## src/rtl/seven_seg_capture.sv

```systemverilog
// seven_seg_capture: receive side of the two-digit multiplexed 7-seg driver.
// Rebuilds the displayed 8-bit hex value from the anode/LED bus.
module seven_seg_capture #(
   parameter int unsigned SETTLE_CYCLES = 2,
   parameter int unsigned TIMEOUT       = 64
) (
   input  logic       clk,
   input  logic       rst,
   input  logic       anode,
   input  logic [6:0] LED,
   output logic [7:0] char_out,
   output logic       char_valid,
   output logic       seg_err,
   output logic       in_sync
);

   localparam int unsigned TW = $clog2(TIMEOUT + 1);
   localparam logic [3:0]    SCNT_LAST = 4'(SETTLE_CYCLES - 1);
   localparam logic [TW-1:0] TMAX      = TW'(TIMEOUT);

   typedef enum logic [1:0] {
      IDLE,
      SETTLE,
      SAMPLE,
      WAIT_EDGE
   } state_t;

   state_t        state_q;
   logic          anode_r_q;
   logic          anode_q;
   logic [6:0]    led_r_q;
   logic [3:0]    scnt_q;
   logic [TW-1:0] tcnt_q;
   logic [TW-1:0] tcnt_d;
   logic [3:0]    hi_q;
   logic          hi_ok_q;
   logic          pend_q;
   logic [7:0]    char_q;
   logic          valid_q;
   logic          err_q;
   logic          sync_q;

   logic          edge_det;
   logic          rise_det;
   logic [3:0]    dec_nib;
   logic          dec_ok;

   assign edge_det = anode_r_q ^ anode_q;
   assign rise_det = anode_r_q & ~anode_q;

   // Saturating next value of the no-edge timeout counter
   always_comb begin
      tcnt_d = tcnt_q;
      if (tcnt_q != TMAX) begin
         tcnt_d = tcnt_q + 1'b1;
      end
   end

   // Segment pattern back to nibble; anything off-table is flagged
   always_comb begin
      dec_ok  = 1'b1;
      dec_nib = 4'h0;
      unique case (led_r_q)
         7'h7E:   dec_nib = 4'h0;
         7'h30:   dec_nib = 4'h1;
         7'h6D:   dec_nib = 4'h2;
         7'h79:   dec_nib = 4'h3;
         7'h33:   dec_nib = 4'h4;
         7'h5B:   dec_nib = 4'h5;
         7'h5F:   dec_nib = 4'h6;
         7'h70:   dec_nib = 4'h7;
         7'h7F:   dec_nib = 4'h8;
         7'h7B:   dec_nib = 4'h9;
         7'h77:   dec_nib = 4'hA;
         7'h1F:   dec_nib = 4'hB;
         7'h4E:   dec_nib = 4'hC;
         7'h3D:   dec_nib = 4'hD;
         7'h4F:   dec_nib = 4'hE;
         7'h47:   dec_nib = 4'hF;
         default: dec_ok  = 1'b0;
      endcase
   end

   // Input registers, edge history and the receive FSM with registered outputs
   always_ff @(posedge clk) begin
      if (!rst) begin
         state_q   <= IDLE;
         anode_r_q <= 1'b0;
         anode_q   <= 1'b0;
         led_r_q   <= 7'h00;
         scnt_q    <= 4'h0;
         tcnt_q    <= '0;
         hi_q      <= 4'h0;
         hi_ok_q   <= 1'b0;
         pend_q    <= 1'b0;
         char_q    <= 8'h00;
         valid_q   <= 1'b0;
         err_q     <= 1'b0;
         sync_q    <= 1'b0;
      end else begin
         anode_r_q <= anode;
         anode_q   <= anode_r_q;
         led_r_q   <= LED;
         valid_q   <= 1'b0;
         err_q     <= 1'b0;
         pend_q    <= 1'b0;
         unique case (state_q)
            IDLE: begin
               if (rise_det) begin
                  state_q <= SETTLE;
                  scnt_q  <= 4'h0;
               end
            end
            SETTLE: begin
               if (edge_det) begin
                  scnt_q <= 4'h0;
               end else if (scnt_q == SCNT_LAST) begin
                  state_q <= SAMPLE;
               end else begin
                  scnt_q <= scnt_q + 1'b1;
               end
            end
            SAMPLE: begin
               // An edge arriving now is replayed in WAIT_EDGE
               pend_q <= edge_det;
               tcnt_q <= '0;
               if (!dec_ok) begin
                  err_q   <= 1'b1;
                  hi_ok_q <= 1'b0;
                  sync_q  <= 1'b0;
                  state_q <= IDLE;
               end else if (anode_r_q) begin
                  hi_q    <= dec_nib;
                  hi_ok_q <= 1'b1;
                  sync_q  <= 1'b1;
                  state_q <= WAIT_EDGE;
               end else begin
                  if (hi_ok_q) begin
                     char_q  <= {hi_q, dec_nib};
                     valid_q <= 1'b1;
                  end
                  hi_ok_q <= 1'b0;
                  state_q <= WAIT_EDGE;
               end
            end
            WAIT_EDGE: begin
               if (edge_det || pend_q) begin
                  tcnt_q  <= '0;
                  scnt_q  <= 4'h0;
                  state_q <= SETTLE;
               end else if (tcnt_d == TMAX) begin
                  tcnt_q  <= tcnt_d;
                  hi_ok_q <= 1'b0;
                  sync_q  <= 1'b0;
                  state_q <= IDLE;
               end else begin
                  tcnt_q <= tcnt_d;
               end
            end
            default: state_q <= IDLE;
         endcase
      end
   end

   assign char_out   = char_q;
   assign char_valid = valid_q;
   assign seg_err    = err_q;
   assign in_sync    = sync_q;

endmodule

```

## config.mk

```make
export PLATFORM = ihp-sg13g2
export DESIGN_NAME = seven_seg_capture
export DESIGN_NICKNAME = d
export VERILOG_FILES = /design/src/rtl/seven_seg_capture.sv
export SDC_FILE = /design/constraint.sdc
export NUM_CORES = 1
export LEC_CHECK = 0
export ABC_CLOCK_PERIOD_IN_PS = 1800
export BUFFER_PORTS_ARGS = -buffer_cell sg13g2_buf_2
export CAP_MARGIN = 25
export CORE_ASPECT_RATIO = 2
export CORE_MARGIN = 24
export CORE_UTILIZATION = 35
export DETAILED_ROUTE_END_ITERATION = 6
export GPL_ROUTABILITY_DRIVEN = 0
export SLEW_MARGIN = 40
export SYNTH_ARGS = -nofsm -noshare
export SYNTH_HDL_FRONTEND = slang
export SYNTH_SLANG_ARGS = --single-unit
```

## constraint.sdc

```tcl
create_clock -name clk -period 1.8 [get_ports clk]
set_clock_uncertainty 0.15 [all_clocks]
set_input_delay 0.45 -clock clk [delete_from_list [all_inputs] [get_ports clk]]
set_output_delay 0.45 -clock clk [all_outputs]
set_load 0.005 [all_outputs]
```

==> impl_results.md <==
- Post-route DRC violation count: 0
- Total Wirelength: between 6000 and 7000 µm
- Crit path launch type: flip-flop
- Post-layout nets: around 340
- Area of the mapped netlist: 4040 µm²
- Mux cell area share after synthesis: 4.94%
- IO Pins: 21
- Initial antenna violation count: 0
- Final HPWL DP: 5610 µm
- Critical Path, Cell by Cell: buf_1 -> nand2_1 -> nor4_1 -> a221oi_1 -> nand4_1 -> buf_4 -> nand2b_2 -> mux2_1
- IO Port Bufs: 20
- Slew HR: 89.4%
- First-pass GRT wire length: 11000 µm
- Via Count: 1867
- Peak VDD IR: ~0.0029 V
- Dominant cell type by area after synthesis: dfrbpq_1
- CTS Buffer Depth: 2
- CTS tree: done
- Worst-path maximum fanout: 8
- Final Util: 41.5%
- Post-synth top area share: 47.3%
- DR iter-0 viols: 150
- # fillers: 707
- Hold Path Class: reg -> reg
- Initial core utilization: 36.1%
- Die W: around 120 µm
- Tap cell count: 0
- CP Capture Type: flip-flop
- P per Cell Area: around 400 nW/µm²
- Least-Margin Pin Slew: between 0.2 and 0.3 ns
- Die ar.: 24800 µm²
- Synth warn: 1
- Max-fanout violation count: 0
- TritonCTS Buffers: 9
- Total power: 1870 µW
- Max Cap Violations: 0
- Post-synthesis xor/xnor area fraction: 1.08%
- CP max stage cell: dfrbpq_1
- Post-synth top flop: dfrbpq_1
- Largest family of logic cells by synthesized area: simple AND/OR/NAND/NOR gates
- Crit path largest cell delay: between 0.2 and 0.25 ns
- Pleak: 0.426 µW
- Most common cell in the synthesized netlist: dfrbpq_1
- Distinct cell type count after synthesis: 34
- Avg WL per Cell: 21.5 µm
- CTS Sinks: 39
- Req. time, crit path: 1.70 ns
- Synthesized area per cell: 16.1 µm²
- Fmax: 632 MHz
- H-tree Lvls: 3
- Seq/Total Area, Yosys: 47.3%
- Register bit total from synthesis: 39
- Unrepaired setup endpoints after global routing: false
- Antenna cells: 0
- Slew Viols, Final: 0
- Compound-Gate Fraction of Synth Area: 12.5%
- Setup violators final: 0
- Detail Route Antenna Nets: 0
- Synth top cells by count: dfrbpq_1, and2_1, nor2_1, a21oi_1, o21ai_1
- Core area: 11200 µm²
- Synth area leaders: dfrbpq_1, and2_1, mux2_1
- Area after DPL: 4410 µm²
- Overflow after GRT: 0
- Area grow syn2layout: 15.0%
- Status: finished, final reports clean
- Hold buffers post-CTS: 0
- Setup TNS: 0 ns
- Clk slew on worst S/H paths: ~0.030 ns
- Site Rows: 39
- Die height: 200 µm
- Final period util: 88.0%
- Clock Latency Late Sink: 0.17 ns
- Worst EP arrival: roughly 1.5 ns
- Layout cell share with drive strength beyond 1: 10.5%
- 1st-pass router iterations: 4
- Vias per cell: 5.76
- Simple-gate area share of the yosys netlist: around 28%
- Clk root buf: buf_8
- Post-route cell area: 4640 µm²
- Setup CP Type: reg -> reg
- Vias in the first global route: between 1500 and 2000
- Cells after synthesis: 251
- Hold Violations, Final: 0
- Largest net degree at the start of global routing: 9
- Total Routing Usage GR: 4.13%
- Fin crit period: 1.58 ns
## placed cells by master, fill, tap and decap left out, drive strengths merged
| cell | n |
|---|---|
| buf | 47 |
| dfrbpq | 39 |
| tiehi | 39 |
| and2 | 29 |
| nor2 | 23 |
| a21oi | 20 |
| o21ai | 20 |
| nand2 | 16 |
| nand2b | 13 |
| mux2 | 11 |
| nor2b | 9 |
| nor3 | 9 |
| inv | 9 |
| a22oi | 8 |
| nand3 | 6 |
| nand3b | 4 |
| nand4 | 4 |
| and4 | 4 |
| nor4 | 3 |
| or2 | 2 |
| a221oi | 2 |
| a21o | 2 |
| xnor2 | 2 |
| xor2 | 1 |
| or3 | 1 |
| and3 | 1 |
## cells by family after synthesis
| kind of cell | after synthesis |
|---|---|
| simple gates | 124 |
| xor+xnor | 3 |
| buf+inv | 21 |
| mux | 11 |
| flops | 39 |
| other cells | 1 |
| compound gates | 52 |
## flip-flops by register name, indices dropped and copies added (netlist names)
register    flops
tcnt_q          7
hi_q            4
scnt_q          4
seg_err         1
state_q         2
led_r_q         7
char_valid      1
in_sync         1
anode_r_q       1
anode_q         1
hi_ok_q         1
char_out        8
pend_q          1
## layout make-up
class                   instances  area [µm²]  area share [%]
multi-input cells             190        1870            40.2
tie cells                      39         283            6.09
inverters                       8        45.4           0.977
clock buffers                   9         212            4.57
repair buffers                 38         319            6.87
clock inverters                 1        5.44           0.117
flip-flops and latches         39        1910            41.1
## final timing paths
kind / startpoint / to / slack, ns / cells past startpoint
worst max-delay path: led_r_q[3] / char_out[3] / 0.22 / 8
worst min-delay path: char_out[1] / char_out[1] / 0.15 / 2
worst max register to register: led_r_q[3] / char_out[3] / 0.22 / 8
worst min register to register: char_out[1] / char_out[1] / 0.15 / 2
## per-stage QoR
step	cells	hold slack, ns	setup WS (ns)
3_3_place_gp	312	0.138	0.110
5_1_grt	324	0.179	0.0767
2_1_floorplan	289	0.126	0.308
6_report	324	0.154	0.217
4_1_cts	322	0.155	0.0337
3_5_place_dp	312	0.147	0.0629
## critical path: cells and delay by family, from the launching register on
| kind | cells | cell delay [ns] |
|---|---|---|
| simple gates | 4 | 0.51 |
| buf+inv | 2 | 0.27 |
| flops | 1 | 0.23 |
| mux | 1 | 0.17 |
| compound gates | 1 | 0.13 |
## where the power goes
| part | switching [µW] | internal (µW) | total [µW] |
|---|---|---|---|
| logic | 47.2 | 31.6 | 78.9 |
| clock network | 226 | 368 | 594 |
| registers | 12.8 | 1190 | 1200 |
## repair_timing
action                                  CTS  global route
setup buffers                             0             2
resized for setup                         0             0
endpoints found under the setup margin    0            10
endpoints found under the hold margin     0             0
## metal layers
metal	wire length, µm	share of wire, %	GRT usage (%)	vias up
Metal4	323	4.6	0.304	0
Metal1	-	-	-	1001
Metal5	0	0	0	-
Metal3	2100	30	4.40	64
Metal2	4550	65	13.0	802
Note: power is estimated with default switching activity, not from simulation.
